### config.mk
export PLATFORM = ihp-sg13g2
export DESIGN_NAME = mem_port_arbiter_flat
export DESIGN_NICKNAME = d
export VERILOG_FILES = /design/src/rtl/mem_port_arbiter_pkg.sv /design/src/rtl/mem_port_arbiter_if.sv /design/src/rtl/mem_port_arbiter_starve_counter.sv /design/src/rtl/mem_port_arbiter.sv /design/src/flat_wrapper.sv
export SDC_FILE = /design/constraint.sdc
export NUM_CORES = 1
export LEC_CHECK = 0
export BUFFER_PORTS_ARGS = -buffer_cell sg13g2_buf_4
export CAP_MARGIN = 20
export CELL_PAD_IN_SITES_DETAIL_PLACEMENT = 0
export CELL_PAD_IN_SITES_GLOBAL_PLACEMENT = 2
export CORE_MARGIN = 24
export CORE_UTILIZATION = 10
export CTS_CLUSTER_SIZE = 4
export DETAILED_ROUTE_END_ITERATION = 6
export GPL_TIMING_DRIVEN = 0
export PLACE_DENSITY = 0.95
export SLEW_MARGIN = 20
export SYNTH_ARGS = -nofsm -noshare
export SYNTH_HDL_FRONTEND = slang
export SYNTH_SLANG_ARGS = --single-unit
### constraint.sdc
create_clock -name clk -period 1.6 [get_ports clk]
set_input_delay 0.08 -clock clk [delete_from_list [all_inputs] [get_ports clk]]
set_output_delay 0.08 -clock clk [all_outputs]
set_load 0.05 [all_outputs]
### src/rtl/mem_port_arbiter_pkg.sv
// Shared types for the fetch/data memory port arbiter: FSM states, port owner codes, width helpers.
package mem_port_arbiter_pkg;

    localparam int unsigned ADDR_W_DEF       = 32;
    localparam int unsigned DATA_W_DEF       = 32;
    localparam int unsigned STARVE_LIMIT_DEF = 4;

    typedef enum logic [1:0] {
        ARB_IDLE    = 2'd0,
        ARB_BUSY_IF = 2'd1,
        ARB_BUSY_MB = 2'd2
    } arb_state_t;

    typedef enum logic {
        OWN_IF = 1'b0,
        OWN_MB = 1'b1
    } arb_owner_t;

    function automatic int unsigned strb_w(input int unsigned data_w);
        return data_w / 8;
    endfunction

endpackage

### src/rtl/mem_port_arbiter_if.sv
// Bundle of fetch, data and memory-side signals around the arbiter.
// slave = arbiter view, master = pipeline/memory environment view.
interface mem_port_arbiter_if
    import mem_port_arbiter_pkg::*;
#(
    parameter int unsigned ADDR_W = ADDR_W_DEF,
    parameter int unsigned DATA_W = DATA_W_DEF
);
    localparam int unsigned STRB_W = strb_w(DATA_W);

    logic              pipe_flush;
    logic              if_req;
    logic [ADDR_W-1:0] if_addr;
    logic              if_gnt;
    logic              if_rvalid;
    logic [DATA_W-1:0] if_rdata;
    logic              mb_req;
    logic              mb_we;
    logic [ADDR_W-1:0] mb_addr;
    logic [DATA_W-1:0] mb_wdata;
    logic [STRB_W-1:0] mb_wstrb;
    logic              mb_gnt;
    logic              mb_rvalid;
    logic [DATA_W-1:0] mb_rdata;
    logic              mem_req;
    logic              mem_we;
    logic [ADDR_W-1:0] mem_addr;
    logic [DATA_W-1:0] mem_wdata;
    logic [STRB_W-1:0] mem_wstrb;
    logic              mem_rvalid;
    logic [DATA_W-1:0] mem_rdata;
    logic              stall_if;

    modport slave (
        input  pipe_flush, if_req, if_addr, mb_req, mb_we, mb_addr, mb_wdata, mb_wstrb,
               mem_rvalid, mem_rdata,
        output if_gnt, if_rvalid, if_rdata, mb_gnt, mb_rvalid, mb_rdata,
               mem_req, mem_we, mem_addr, mem_wdata, mem_wstrb, stall_if
    );

    modport master (
        output pipe_flush, if_req, if_addr, mb_req, mb_we, mb_addr, mb_wdata, mb_wstrb,
               mem_rvalid, mem_rdata,
        input  if_gnt, if_rvalid, if_rdata, mb_gnt, mb_rvalid, mb_rdata,
               mem_req, mem_we, mem_addr, mem_wdata, mem_wstrb, stall_if
    );

endinterface

### src/rtl/mem_port_arbiter_starve_counter.sv
// Saturating count of cycles fetch has waited for the port; only built with ARB_STARVE_GUARD_EN.
`ifdef ARB_STARVE_GUARD_EN
module arb_starve_counter #(
    parameter int unsigned LIMIT = 4
) (
    input  logic clk,
    input  logic rst,
    input  logic waiting,
    input  logic granted,
    output logic hit_c
);
    localparam int unsigned CNT_W = 4;

    logic [CNT_W-1:0] cnt_q;

    always_ff @(posedge clk) begin
        if (rst) begin
            cnt_q <= '0;
        end else if (granted) begin
            cnt_q <= '0;
        end else if (waiting && (cnt_q != '1)) begin
            cnt_q <= cnt_q + CNT_W'(1);
        end
    end

    assign hit_c = (cnt_q >= CNT_W'(LIMIT));

endmodule
`endif

### src/rtl/mem_port_arbiter.sv
// Single-port memory arbiter between fetch and data stage; one transaction outstanding at a time.
// Define ARB_STARVE_GUARD_EN to let fetch win ties after STARVE_LIMIT waiting cycles.
module mem_port_arbiter
    import mem_port_arbiter_pkg::*;
#(
    parameter int unsigned ADDR_W       = ADDR_W_DEF,
    parameter int unsigned DATA_W       = DATA_W_DEF,
    parameter int unsigned STARVE_LIMIT = STARVE_LIMIT_DEF
) (
    input  logic               clk,
    input  logic               rst,
    mem_port_arbiter_if.slave  bus
);
    localparam int unsigned STRB_W = strb_w(DATA_W);

    if ((STARVE_LIMIT < 1) || (STARVE_LIMIT > 15)) begin : g_bad_limit
        $error("mem_port_arbiter: STARVE_LIMIT must be 1..15");
    end

    arb_state_t        state_q, state_d;
    logic              drop_q, drop_d;
    logic              window_c;
    logic              fetch_first_c;
    logic              mb_win_c;
    logic              if_win_c;
    arb_owner_t        owner_c;
    logic [ADDR_W-1:0] addr_c;
    logic [STRB_W-1:0] strb_c;

    // A new grant may issue when idle or in the cycle the current response returns.
    assign window_c = (state_q == ARB_IDLE) || bus.mem_rvalid;

`ifdef ARB_STARVE_GUARD_EN
    arb_starve_counter #(.LIMIT(STARVE_LIMIT)) u_starve (
        .clk     (clk),
        .rst     (rst),
        .waiting (bus.if_req & ~if_win_c),
        .granted (if_win_c),
        .hit_c   (fetch_first_c)
    );
`else
    assign fetch_first_c = 1'b0;
`endif

    assign mb_win_c = ~rst & window_c & bus.mb_req & ~(bus.if_req & fetch_first_c);
    assign if_win_c = ~rst & window_c & bus.if_req & ~mb_win_c;
    assign owner_c  = mb_win_c ? OWN_MB : OWN_IF;

    always_comb begin
        addr_c = bus.if_addr;
        strb_c = '0;
        if (owner_c == OWN_MB) begin
            addr_c = bus.mb_addr;
            strb_c = bus.mb_wstrb;
        end
    end

    assign bus.if_gnt    = if_win_c;
    assign bus.mb_gnt    = mb_win_c;
    assign bus.stall_if  = bus.if_req & ~if_win_c;
    assign bus.mem_req   = mb_win_c | if_win_c;
    assign bus.mem_we    = mb_win_c & bus.mb_we;
    assign bus.mem_addr  = addr_c;
    assign bus.mem_wdata = bus.mb_wdata;
    assign bus.mem_wstrb = strb_c;

    // Responses route by current owner; a flushed fetch response never reaches the pipeline.
    assign bus.mb_rvalid = ~rst & (state_q == ARB_BUSY_MB) & bus.mem_rvalid;
    assign bus.mb_rdata  = bus.mem_rdata;
    assign bus.if_rvalid = ~rst & (state_q == ARB_BUSY_IF) & bus.mem_rvalid
                           & ~drop_q & ~bus.pipe_flush;
    assign bus.if_rdata  = bus.mem_rdata;

    always_ff @(posedge clk) begin
        if (rst) begin
            state_q <= ARB_IDLE;
            drop_q  <= 1'b0;
        end else begin
            state_q <= state_d;
            drop_q  <= drop_d;
        end
    end

    always_comb begin
        state_d = state_q;
        drop_d  = drop_q;
        if (window_c) begin
            if (mb_win_c) begin
                state_d = ARB_BUSY_MB;
            end else if (if_win_c) begin
                state_d = ARB_BUSY_IF;
            end else begin
                state_d = ARB_IDLE;
            end
        end
        if (state_q == ARB_BUSY_IF) begin
            if (bus.mem_rvalid) begin
                drop_d = 1'b0;
            end else if (bus.pipe_flush) begin
                drop_d = 1'b1;
            end
        end
    end

endmodule

### src/flat_wrapper.sv
// flat-port wrapper written by rule: the top's interface ports become plain ports
module mem_port_arbiter_flat import mem_port_arbiter_pkg::*;
#(
    parameter int unsigned ADDR_W       = ADDR_W_DEF,
    parameter int unsigned DATA_W       = DATA_W_DEF,
    parameter int unsigned STARVE_LIMIT = STARVE_LIMIT_DEF
)
  (clk, rst, bus_pipe_flush, bus_if_req, bus_if_addr, bus_mb_req, bus_mb_we, bus_mb_addr, bus_mb_wdata, bus_mb_wstrb, bus_mem_rvalid, bus_mem_rdata, bus_if_gnt, bus_if_rvalid, bus_if_rdata, bus_mb_gnt, bus_mb_rvalid, bus_mb_rdata, bus_mem_req, bus_mem_we, bus_mem_addr, bus_mem_wdata, bus_mem_wstrb, bus_stall_if);
  mem_port_arbiter_if #(.ADDR_W(ADDR_W), .DATA_W(DATA_W)) bus_i ();
  input  logic clk;
  input  logic rst;
  input wire logic [$bits(bus_i.pipe_flush)-1:0] bus_pipe_flush;
  input wire logic [$bits(bus_i.if_req)-1:0] bus_if_req;
  input wire logic [$bits(bus_i.if_addr)-1:0] bus_if_addr;
  input wire logic [$bits(bus_i.mb_req)-1:0] bus_mb_req;
  input wire logic [$bits(bus_i.mb_we)-1:0] bus_mb_we;
  input wire logic [$bits(bus_i.mb_addr)-1:0] bus_mb_addr;
  input wire logic [$bits(bus_i.mb_wdata)-1:0] bus_mb_wdata;
  input wire logic [$bits(bus_i.mb_wstrb)-1:0] bus_mb_wstrb;
  input wire logic [$bits(bus_i.mem_rvalid)-1:0] bus_mem_rvalid;
  input wire logic [$bits(bus_i.mem_rdata)-1:0] bus_mem_rdata;
  output wire logic [$bits(bus_i.if_gnt)-1:0] bus_if_gnt;
  output wire logic [$bits(bus_i.if_rvalid)-1:0] bus_if_rvalid;
  output wire logic [$bits(bus_i.if_rdata)-1:0] bus_if_rdata;
  output wire logic [$bits(bus_i.mb_gnt)-1:0] bus_mb_gnt;
  output wire logic [$bits(bus_i.mb_rvalid)-1:0] bus_mb_rvalid;
  output wire logic [$bits(bus_i.mb_rdata)-1:0] bus_mb_rdata;
  output wire logic [$bits(bus_i.mem_req)-1:0] bus_mem_req;
  output wire logic [$bits(bus_i.mem_we)-1:0] bus_mem_we;
  output wire logic [$bits(bus_i.mem_addr)-1:0] bus_mem_addr;
  output wire logic [$bits(bus_i.mem_wdata)-1:0] bus_mem_wdata;
  output wire logic [$bits(bus_i.mem_wstrb)-1:0] bus_mem_wstrb;
  output wire logic [$bits(bus_i.stall_if)-1:0] bus_stall_if;
  assign bus_i.pipe_flush = bus_pipe_flush;
  assign bus_i.if_req = bus_if_req;
  assign bus_i.if_addr = bus_if_addr;
  assign bus_i.mb_req = bus_mb_req;
  assign bus_i.mb_we = bus_mb_we;
  assign bus_i.mb_addr = bus_mb_addr;
  assign bus_i.mb_wdata = bus_mb_wdata;
  assign bus_i.mb_wstrb = bus_mb_wstrb;
  assign bus_i.mem_rvalid = bus_mem_rvalid;
  assign bus_i.mem_rdata = bus_mem_rdata;
  assign bus_if_gnt = bus_i.if_gnt;
  assign bus_if_rvalid = bus_i.if_rvalid;
  assign bus_if_rdata = bus_i.if_rdata;
  assign bus_mb_gnt = bus_i.mb_gnt;
  assign bus_mb_rvalid = bus_i.mb_rvalid;
  assign bus_mb_rdata = bus_i.mb_rdata;
  assign bus_mem_req = bus_i.mem_req;
  assign bus_mem_we = bus_i.mem_we;
  assign bus_mem_addr = bus_i.mem_addr;
  assign bus_mem_wdata = bus_i.mem_wdata;
  assign bus_mem_wstrb = bus_i.mem_wstrb;
  assign bus_stall_if = bus_i.stall_if;
  mem_port_arbiter #(.ADDR_W(ADDR_W), .DATA_W(DATA_W), .STARVE_LIMIT(STARVE_LIMIT)) u_core (.clk(clk), .rst(rst), .bus(bus_i));
endmodule
==> results.py, run 1 <==
metrics = {
    "status": {
        "outcome": "finished clean",
    },
    "grt": {
        "grt_usage_pct": 5.39,
        "number_of_global_route_vias_before_repair": 1854,
        "global_route_wire_length_before_repair_um": 18600,
        "top_usage_layer_grt": "Metal2",
        "grt.overflow.total": 0,
        "antenna_found_initial": 0,
        "grt.metal2_usage_pct": 14.1,
        "grt_use_metal3_pct": 8.11,
        "maximum_number_of_pins_on_one_net_before_global_route_repair": 9,
        "groute.layer.metal4.usage_pct": 0,
    },
    "floorplanning": {
        "placeableCoreArea_um2": 17100,
        "nWellTaps": 0,
        "rows": 34,
        "die_h_um": 181,
        "die-area_um2": 32800,
        "floorplan.die.width_um": 181,
        "design.portCount": 278,
        "start_util_pct": 10.4,
    },
    "finish": {
        "final_core_utilization_pct": 29.1,
        "num-nets-final": 538,
        "drive_above_1_share_pct": 55.5,
        "area_growth_pct": 181,
        "antenna-diode-count": 0,
    },
    "timing": {
        "fanout_violations": 0,
        "timing_max_transition_violations_final": 0,
        "max_clock_freq_mhz": 709,
        "grt_setup_unrepaired": "no",
        "hold_viol": 0,
        "worstMarginPinSlew_ns": 0.210,
        "max_slew_margin_pct": 91.6,
        "setup-tns-final_ns": 0,
        "finalSetupViolCount": 0,
        "final_period_minus_worst_setup_slack_ns": 1.41,
        "post-route-worst-setup-slack_ns": 0.190,
        "min_period_over_period_pct": 88.1,
        "clock-skew-final_ns": 0.00356,
    },
    "yosys": {
        "post_synth_instance_area_um2": 1770,
        "postSynthRegisterBits": 3,
        "synth_comb_area_leader": "buffers and inverters",
        "synth_compound_gate_area_share_pct": 4.09,
        "syn_inst": 173,
        "multiplexer_share_of_the_synthesized_area_pct": 32.8,
        "post_synth.cell_area_avg_um2": 10.2,
        "ys_seq_area_share_pct": 8.29,
        "ys.warnings.count": 1,
        "synth_xor_xnor_area_share_pct": 0,
        "synthSimpleGateAreaFrac_pct": 8.90,
        "library_cells_used_by_synthesis": 18,
    },
    "clock_network": {
        "post_cts_hold_buffer_count": 0,
        "clock-root-buffer": "sg13g2_buf_4",
        "cts.repair_timing.setup_buffer_count": 2,
        "tritoncts": "done",
        "clk_latency_ns": 0.16,
        "clockBufferDepth": 2,
        "postCtsResizedCells": 0,
        "htree_num_levels": 1,
        "numClockSinks": 3,
        "tritoncts.num_buffers": 3,
        "cts.reportedPaths.clkPinSlew_ns": 0.03,
    },
    "route": {
        "initialDrtViolationCount": 68,
        "drtPass1Iterations": 4,
        "detail_route.drc_violations": 0,
        "route.vias.total": 1644,
        "route.final.wire_length_um": 13800,
        "detail_route.wl_per_cell_um": 34.8,
        "detail-route-antenna-nets": 0,
        "vias_per_cell": 4.13,
    },
    "placement": {
        "dpl_worst_slack_ns": 0.176,
        "post-dp-hpwl_um": 13500,
        "routability_congestion_estimate_from_global_placement": 0.621,
        "io_buffer_count": 213,
    },
    "setup_path": {
        "critPathArrivalTime_ns": 1.33,
        "worstSetupEndpointType": "output pin",
        "required_ns": 1.52,
        "largest_driver_fanout_on_the_critical_path": 8,
        "setup.worst_path.start_class": "flip-flop",
        "timing_worst_setup_path_type": "flip-flop to output pin",
    },
    "pwr": {
        "vdd_drop_max_v": 0.00280,
        "leakage_nw": 812,
        "power_per_cell_area_nw_per_um2": 209,
    },
    "run": {
        "timing.max_cap.violations": 0,
    },
    "min_path": {
        "tightest_hold_check_type": "input pin to flip-flop",
    },
}
## cell type report
class                           count  area [um2]
Buffer                            100         753
Multi-Input combinational cell     59         811
Inverter                           10        54.4
Clock buffer                        3        43.5
Fill cell                        1171       12100
Sequential cell                     3         147
Timing Repair Buffer              219        3140
Clock inverter                      1        5.44
Tie cell                            3        21.8
## routing by layer
layer	routed length, um	part of all wire (%)	vias to the layer above
Metal5	51	0.37	-
Metal4	52	0.38	2
Metal3	5720	41	8
Metal2	8020	58	727
Metal1	-	-	907
## path summary, 6_finish.rpt
| path | slack [ns] | cells past startpoint | start | end |
|---|---|---|---|---|
| setup / recovery | 0.19 | 7 | u_core.state_q[0] | bus_mem_addr[13] |
| hold / removal | 0.08 | 2 | rst | u_core.state_q[0] |
| setup reg to reg | 0.73 | 6 | u_core.state_q[0] | u_core.state_q[1] |
| hold reg to reg | 0.29 | 2 | u_core.drop_q | u_core.drop_q |
## stage by stage
| stage | hold slack (ns) | instance area [um2] | cells | total power, W |
|---|---|---|---|---|
| after detailed placement | 0.245 | 4910 | 392 | 0.000948 |
| after global routing | 0.0812 | 4970 | 398 | 0.00108 |
| after CTS | 0.0794 | 4970 | 398 | 0.00105 |
| after floorplan | 0.133 | 1790 | 175 | 0.000572 |
| final | 0.0799 | 4970 | 398 | 0.00104 |
| after global placement | 0.236 | 4880 | 388 | 0.000940 |
## state kept, by name, summed over array words and instances, names as in the netlist
register / cells
u_core.state_q: 2
u_core.drop_q: 1
## critical path: stages, from the launching register on
cell	delay, ns
sg13g2_dfrbpq_1	0.22
sg13g2_nor2_1	0.09
sg13g2_o21ai_1	0.12
sg13g2_buf_2	0.12
sg13g2_buf_2	0.09
sg13g2_buf_1	0.20
sg13g2_mux2_1	0.22
sg13g2_buf_4	0.11
## power by group
| group | internal [W] | switching [W] |
|---|---|---|
| clock | 0.0000699 | 0.0000276 |
| combinational | 0.000362 | 0.000467 |
| sequential | 0.000107 | 0.00000277 |
## cell usage in the layout (no fill, tap or decap), types with 2 or more instances in the layout
| cell type | Yosys | final |
|---|---|---|
| sg13g2_buf_4 | 1 | 217 |
| sg13g2_buf_1 | 96 | 101 |
| sg13g2_mux2_1 | 32 | 32 |
| sg13g2_inv_1 | 10 | 11 |
| sg13g2_nor2_1 | 7 | 7 |
| sg13g2_o21ai_1 | 4 | 4 |
| sg13g2_a21oi_1 | 4 | 4 |
| sg13g2_nor2b_1 | 3 | 3 |
| sg13g2_buf_2 | 2 | 3 |
| sg13g2_dfrbpq_1 | 3 | 3 |
| sg13g2_tiehi | 1 | 3 |
| sg13g2_nor3_1 | 2 | 2 |
| sg13g2_nand2_1 | 2 | 2 |
| sg13g2_nand2b_1 | 2 | 2 |
## synth_stat cells (all sizes together)
cell type	n	area share (%)
nor2b	3	1.5
nand2	2	0.82
nor4	1	0.61
mux2	32	33
nor3	2	1.0
buf	100	42
nand3	1	0.51
nor2	7	2.9
nand2b	2	1.0
tiehi	1	0.41
inv	10	3.1
o21ai	4	2.0
and2	1	0.51
a21oi	4	2.0
dfrbpq	3	8.3
## cells by family (layout without fill, tap and decap cells)
group | Yosys count | count (layout)
buffers and inverters | 110 | 333
multiplexers | 32 | 32
AND/OR/NAND/NOR | 19 | 19
AO/OA/AOI/OAI | 8 | 8
flip-flops | 3 | 3
other | 1 | 3
(Power assumes the default switching activity.)
==> run 2: changes to the inputs <==
--- a/config.mk
+++ b/config.mk
@@ -15,6 +15,7 @@
 export DETAILED_ROUTE_END_ITERATION = 6
 export GPL_TIMING_DRIVEN = 0
 export PLACE_DENSITY = 0.95
+export RECOVER_POWER = 50
 export SLEW_MARGIN = 20
 export SYNTH_ARGS = -nofsm -noshare
 export SYNTH_HDL_FRONTEND = slang
==> run 2 against run 1 <==
  * Critical path depth unchanged
  * Critical path type unchanged
  * Critical endpoint unchanged
  * Clock skew about the same
  * Die area unchanged
==> results.py, run 2 (synthesis results as in run 1) <==
metrics = {
    "timing": {
        "finalSetupViolCount": 0,
        "grt_setup_unrepaired": "no",
        "worstMarginPinSlew_ns": 0.248,
        "setup-tns-final_ns": 0,
        "fanout_violations": 0,
        "clock-skew-final_ns": 0.00362,
        "max_slew_margin_pct": 90.1,
        "hold_viol": 0,
        "timing_max_transition_violations_final": 0,
        "final_period_minus_worst_setup_slack_ns": 1.41,
        "min_period_over_period_pct": 88.2,
        "max_clock_freq_mhz": 709,
    },
    "min_path": {
        "hold_path_end": "u_core.state_q[0]",
        "timing.hold.worst_path_depth": 2,
        "timing.hold.worst.start": "rst",
        "tightest_hold_check_type": "input pin to flip-flop",
    },
    "grt": {
        "grt_usage_pct": 5.39,
        "grt.overflow.total": 0,
        "number_of_global_route_vias_before_repair": 1854,
        "global_route_wire_length_before_repair_um": 18600,
        "antenna_found_initial": 0,
        "maximum_number_of_pins_on_one_net_before_global_route_repair": 9,
    },
    "finish": {
        "layout.cells.most_common_list": "sg13g2_buf_1, sg13g2_buf_4, sg13g2_mux2_1",
        "largest_register_ff_count": 2,
        "top_regs": "u_core.state_q (2), u_core.drop_q (1)",
        "finalInstanceArea_um2": 4460,
        "top_register": "u_core.state_q",
        "num-nets-final": 538,
        "non_filler_cells_in_the_finished_layout": 398,
        "area_growth_pct": 151,
        "final_core_utilization_pct": 26.1,
        "antenna-diode-count": 0,
        "layout.cells.most_common": "sg13g2_buf_1",
        "drive_above_1_share_pct": 37.7,
    },
    "pwr": {
        "leakage_nw": 826,
        "vdd_drop_max_v": 0.00213,
        "totalPowerFinal_w": 0.000976,
        "power_per_cell_area_nw_per_um2": 219,
    },
    "floorplanning": {
        "nWellTaps": 0,
        "floorplan.die.width_um": 181,
        "placeableCoreArea_um2": 17100,
        "start_util_pct": 10.4,
        "rows": 34,
        "die_h_um": 181,
        "die-area_um2": 32800,
        "design.portCount": 278,
    },
    "setup_path": {
        "timing_worst_setup_path_type": "flip-flop to output pin",
        "reg2reg_setup_slack_ns": 0.73,
        "worstSetupEndpointType": "output pin",
        "critical_path.reg2reg.startpoint": "u_core.state_q[0]",
        "r2r_end": "u_core.state_q[1]",
        "critPathArrivalTime_ns": 1.33,
        "largest_driver_fanout_on_the_critical_path": 8,
        "r2r.worst_path.cells": 6,
        "required_ns": 1.52,
        "setup.worst_path.start_class": "flip-flop",
    },
    "status": {
        "outcome": "finished clean",
    },
    "clock_network": {
        "tritoncts.num_buffers": 3,
        "clockBufferDepth": 2,
        "clk_latency_ns": 0.16,
        "numClockSinks": 3,
        "cts.reportedPaths.clkPinSlew_ns": 0.03,
        "post_cts_hold_buffer_count": 0,
        "htree_num_levels": 1,
        "clock-root-buffer": "sg13g2_buf_4",
        "tritoncts": "done",
    },
    "route": {
        "vias_per_cell": 4.18,
        "initialDrtViolationCount": 63,
        "route.vias.total": 1662,
        "route.metal4.wl_um": 3,
        "detail_route.wl_per_cell_um": 35.1,
        "drtPass1Iterations": 4,
        "metal3RoutedLength_um": 5880,
        "detail_route.drc_violations": 0,
        "routedLengthmetal2_um": 8080,
        "detail-route-antenna-nets": 0,
        "route.final.wire_length_um": 14000,
    },
    "placement": {
        "io_buffer_count": 213,
        "place.detailed.instances": 392,
        "post_detailed_placement_cell_area_um2": 4910,
        "post-dp-hpwl_um": 13500,
        "routability_congestion_estimate_from_global_placement": 0.621,
    },
    "run": {
        "timing.max_cap.violations": 0,
    },
}
-- run 2: per-layer routing --
| layer | part of all wire (%) | global-route usage, % |
|---|---|---|
| Metal5 | 0 | 0 |
| Metal4 | 0.021 | 0 |
| Metal3 | 42 | 8.11 |
| Metal2 | 58 | 14.1 |
-- run 2: what timing repair did --
item                                    4_1_cts  5_1_grt
gates resized for setup                       0        0
setup buffers                                 2        0
endpoints found under the setup margin        2        0
-- run 2: worst max-delay path, stage by stage, from the launching register on --
cell and delay, ns:
sg13g2_dfrbpq_1 0.22, sg13g2_nor2_1 0.09, sg13g2_o21ai_1 0.12, sg13g2_buf_2 0.12, sg13g2_buf_2 0.09, sg13g2_buf_1 0.20, sg13g2_mux2_1 0.22, sg13g2_buf_4 0.11
-- run 2: stage by stage --
stage	setup WS (ns)	hold WS, ns
after global routing	0.0537	0.0812
after global placement	0.362	0.236
after CTS	0.151	0.0794
after detailed placement	0.176	0.245
after floorplan	0.589	0.133
final	0.189	0.0798
-- run 2: final cells by class --
cell class | count | area [um2]
fill | 1226 | 12600
buffer | 100 | 753
clock inverter | 1 | 5.44
timing repair buffer | 219 | 2620
inverter | 10 | 54.4
tie | 3 | 21.8
sequential | 3 | 147
multi-input combinational | 59 | 811
clock buffer | 3 | 43.5
-- run 2: worst max-delay path by stage --
stage / startpoint / to / depth (start not counted)
global route: u_core.state_q[0] / bus_mem_addr[16] / 7
detailed placement: u_core.state_q[0] / bus_mem_addr[28] / 7
global placement: u_core.state_q[0] / bus_mem_addr[30] / 6
CTS: u_core.state_q[0] / bus_mem_addr[13] / 7
floorplan: u_core.state_q[0] / bus_mem_we / 5
finish: u_core.state_q[0] / bus_mem_addr[13] / 7
-- run 2: report_power, final --
part           internal [W]  switching, W  total [W]
sequential         0.000107    0.00000277   0.000109
combinational      0.000304      0.000463   0.000768
clock             0.0000699     0.0000276  0.0000983
total              0.000481      0.000494   0.000976
==> run 3: changes to the inputs <==
--- a/config.mk
+++ b/config.mk
@@ -7,15 +7,16 @@
 export LEC_CHECK = 0
 export BUFFER_PORTS_ARGS = -buffer_cell sg13g2_buf_4
 export CAP_MARGIN = 20
-export CELL_PAD_IN_SITES_DETAIL_PLACEMENT = 0
-export CELL_PAD_IN_SITES_GLOBAL_PLACEMENT = 2
+export CELL_PAD_IN_SITES_DETAIL_PLACEMENT = 1
+export CELL_PAD_IN_SITES_GLOBAL_PLACEMENT = 1
 export CORE_MARGIN = 24
-export CORE_UTILIZATION = 10
+export CORE_UTILIZATION = 14
 export CTS_CLUSTER_SIZE = 4
 export DETAILED_ROUTE_END_ITERATION = 6
 export GPL_TIMING_DRIVEN = 0
 export PLACE_DENSITY = 0.95
 export RECOVER_POWER = 50
+export SKIP_CTS_REPAIR_TIMING = 1
 export SLEW_MARGIN = 20
 export SYNTH_ARGS = -nofsm -noshare
 export SYNTH_HDL_FRONTEND = slang
==> run 3 against run 2 <==
  * Global-route usage grew 1.7 points
  * Hold slack improved by 0.010 ns
  * Non-clock buffer count is 1 higher
  * Cell area is 0.81% higher
  * Critical path depth is the same
  * Clock skew down 0.0034 ns
  * Utilization grew 10 points
  * Count of clock-buffer cells in the layout is the same
  * Via count increased by 4.8%
  * Setup slack lost 0.072 ns
  * Routed wire length increased by 3.4%
  * Die area shrank 21%
  * Largest cell class unchanged
==> results.py, run 3 (synthesis results as in run 1) <==
metrics = {
    "floorplanning": {
        "start_util_pct": 14.4,
        "die-area_um2": 25800,
        "die_h_um": 161,
        "placeableCoreArea_um2": 12300,
        "nWellTaps": 0,
        "rows": 29,
        "floorplan.die.width_um": 161,
        "design.portCount": 278,
    },
    "route": {
        "route.final.wire_length_um": 14400,
        "vias_per_cell": 4.37,
        "detail_route.drc_violations": 0,
        "detail-route-antenna-nets": 0,
        "drtPass1Iterations": 4,
        "route.vias.total": 1742,
        "detail_route.wl_per_cell_um": 36.2,
        "initialDrtViolationCount": 62,
    },
    "finish": {
        "filler_cell_count": 983,
        "top_regs": "u_core.state_q (2), u_core.drop_q (1)",
        "register_area_um2": 147,
        "area_growth_pct": 154,
        "antenna-diode-count": 0,
        "largest_register_ff_count": 2,
        "top_register": "u_core.state_q",
        "multi_input_area_um2": 811,
        "non_filler_cells_in_the_finished_layout": 399,
        "num-nets-final": 539,
        "drive_above_1_share_pct": 38.6,
        "layout.cells.most_common": "sg13g2_buf_1",
        "layout.cells.most_common_list": "sg13g2_buf_1, sg13g2_buf_4, sg13g2_mux2_1",
    },
    "timing": {
        "max_slew_margin_pct": 90.3,
        "min_period_over_period_pct": 92.7,
        "max_clock_freq_mhz": 675,
        "timing_max_transition_violations_final": 0,
        "post-route-worst-setup-slack_ns": 0.117,
        "final_period_minus_worst_setup_slack_ns": 1.48,
        "grt_setup_unrepaired": "no",
        "worstMarginPinSlew_ns": 0.242,
        "finalSetupViolCount": 0,
        "clock-skew-final_ns": 0.000196,
        "hold_viol": 0,
        "fanout_violations": 0,
    },
    "grt": {
        "global_route_wire_length_before_repair_um": 18900,
        "antenna_found_initial": 0,
        "number_of_global_route_vias_before_repair": 1795,
        "grt.overflow.total": 0,
        "maximum_number_of_pins_on_one_net_before_global_route_repair": 9,
        "grt_usage_pct": 7.08,
    },
    "placement": {
        "post-dp-hpwl_um": 14000,
        "routability_congestion_estimate_from_global_placement": 0.623,
        "io_buffer_count": 213,
        "place.detailed.instances": 392,
        "dpl_worst_slack_ns": -0.0467,
    },
    "setup_path": {
        "timing_worst_setup_path_type": "flip-flop to output pin",
        "largest_driver_fanout_on_the_critical_path": 8,
        "critPathArrivalTime_ns": 1.40,
        "worstSetupEndpointType": "output pin",
        "required_ns": 1.52,
        "critical_path.reg2reg.startpoint": "u_core.state_q[0]",
        "setup.worst_path.start_class": "flip-flop",
        "r2r.worst_path.cells": 7,
        "crit_path_start": "u_core.state_q[0]",
    },
    "pwr": {
        "leakage_nw": 487,
        "power_per_cell_area_nw_per_um2": 218,
        "vdd_drop_max_v": 0.00279,
    },
    "clock_network": {
        "tritoncts.num_buffers": 3,
        "clock-root-buffer": "sg13g2_buf_4",
        "tritoncts": "done",
        "clockBufferDepth": 2,
        "cts.reportedPaths.clkPinSlew_ns": 0.03,
        "clk_latency_ns": 0.15,
        "numClockSinks": 3,
        "htree_num_levels": 1,
    },
    "min_path": {
        "timing.hold.worst_path_depth": 2,
        "tightest_hold_check_type": "input pin to flip-flop",
        "timing.hold.worst.start": "rst",
    },
    "status": {
        "outcome": "finished clean",
    },
    "run": {
        "timing.max_cap.violations": 0,
    },
}
-- run 3: cell types whose count changed in the layout (fill, tap and decap cells not counted) --
cell and change:
sg13g2_buf_1 -3, sg13g2_buf_4 +4
-- run 3: per-layer routing --
layer	wire length (um)	track usage, %	up-vias
Metal1	-	-	905
Metal3	5910	10.3	18
Metal4	87	0	0
Metal2	8450	19.0	819
Metal5	0	0	-
-- run 3: power breakdown --
part           switching (W)  total [W]  internal, W
Sequential        0.00000244   0.000109     0.000107
Combinational       0.000471   0.000780     0.000309
Clock              0.0000228  0.0000929    0.0000698
-- run 3: critical path, cell delays in order, from the launching register on --
cell	delay (ns)
sg13g2_dfrbpq_1	0.22
sg13g2_nor2_1	0.09
sg13g2_o21ai_1	0.18
sg13g2_buf_1	0.12
sg13g2_buf_2	0.09
sg13g2_buf_1	0.21
sg13g2_mux2_1	0.22
sg13g2_buf_4	0.11
-- run 3: path summary, 6_finish.rpt --
path | end | slack, ns
worst max-delay path | bus_mem_addr[23] | 0.12
worst min-delay path | u_core.state_q[0] | 0.09
worst max register to register | u_core.state_q[1] | 0.46
worst min register to register | u_core.drop_q | 0.30
-- run 3: layout make-up --
cell class / instances / share of cell area [%]
Tie cell: 3 / 0.484
Clock inverter: 1 / 0.121
Multi-Input combinational cell: 59 / 18.0
Buffer: 100 / 16.8
Clock buffer: 3 / 0.969
Timing Repair Buffer: 220 / 59.1
Sequential cell: 3 / 3.27
Inverter: 10 / 1.21
-- run 3: metrics by stage --
stage	hold slack [ns]	setup TNS, ns	instance area, um2	util [%]	total power, W
after floorplan	0.133	0	1790	-	0.000572
after global placement	0.233	0	4880	39.6	0.000935
after detailed placement	0.247	-0.0918	4910	39.9	0.000953
after CTS	0.0903	-0.828	4960	40.3	0.00105
after global routing	0.105	0	4490	36.5	0.00102
final	0.0898	0	4490	36.5	0.000982
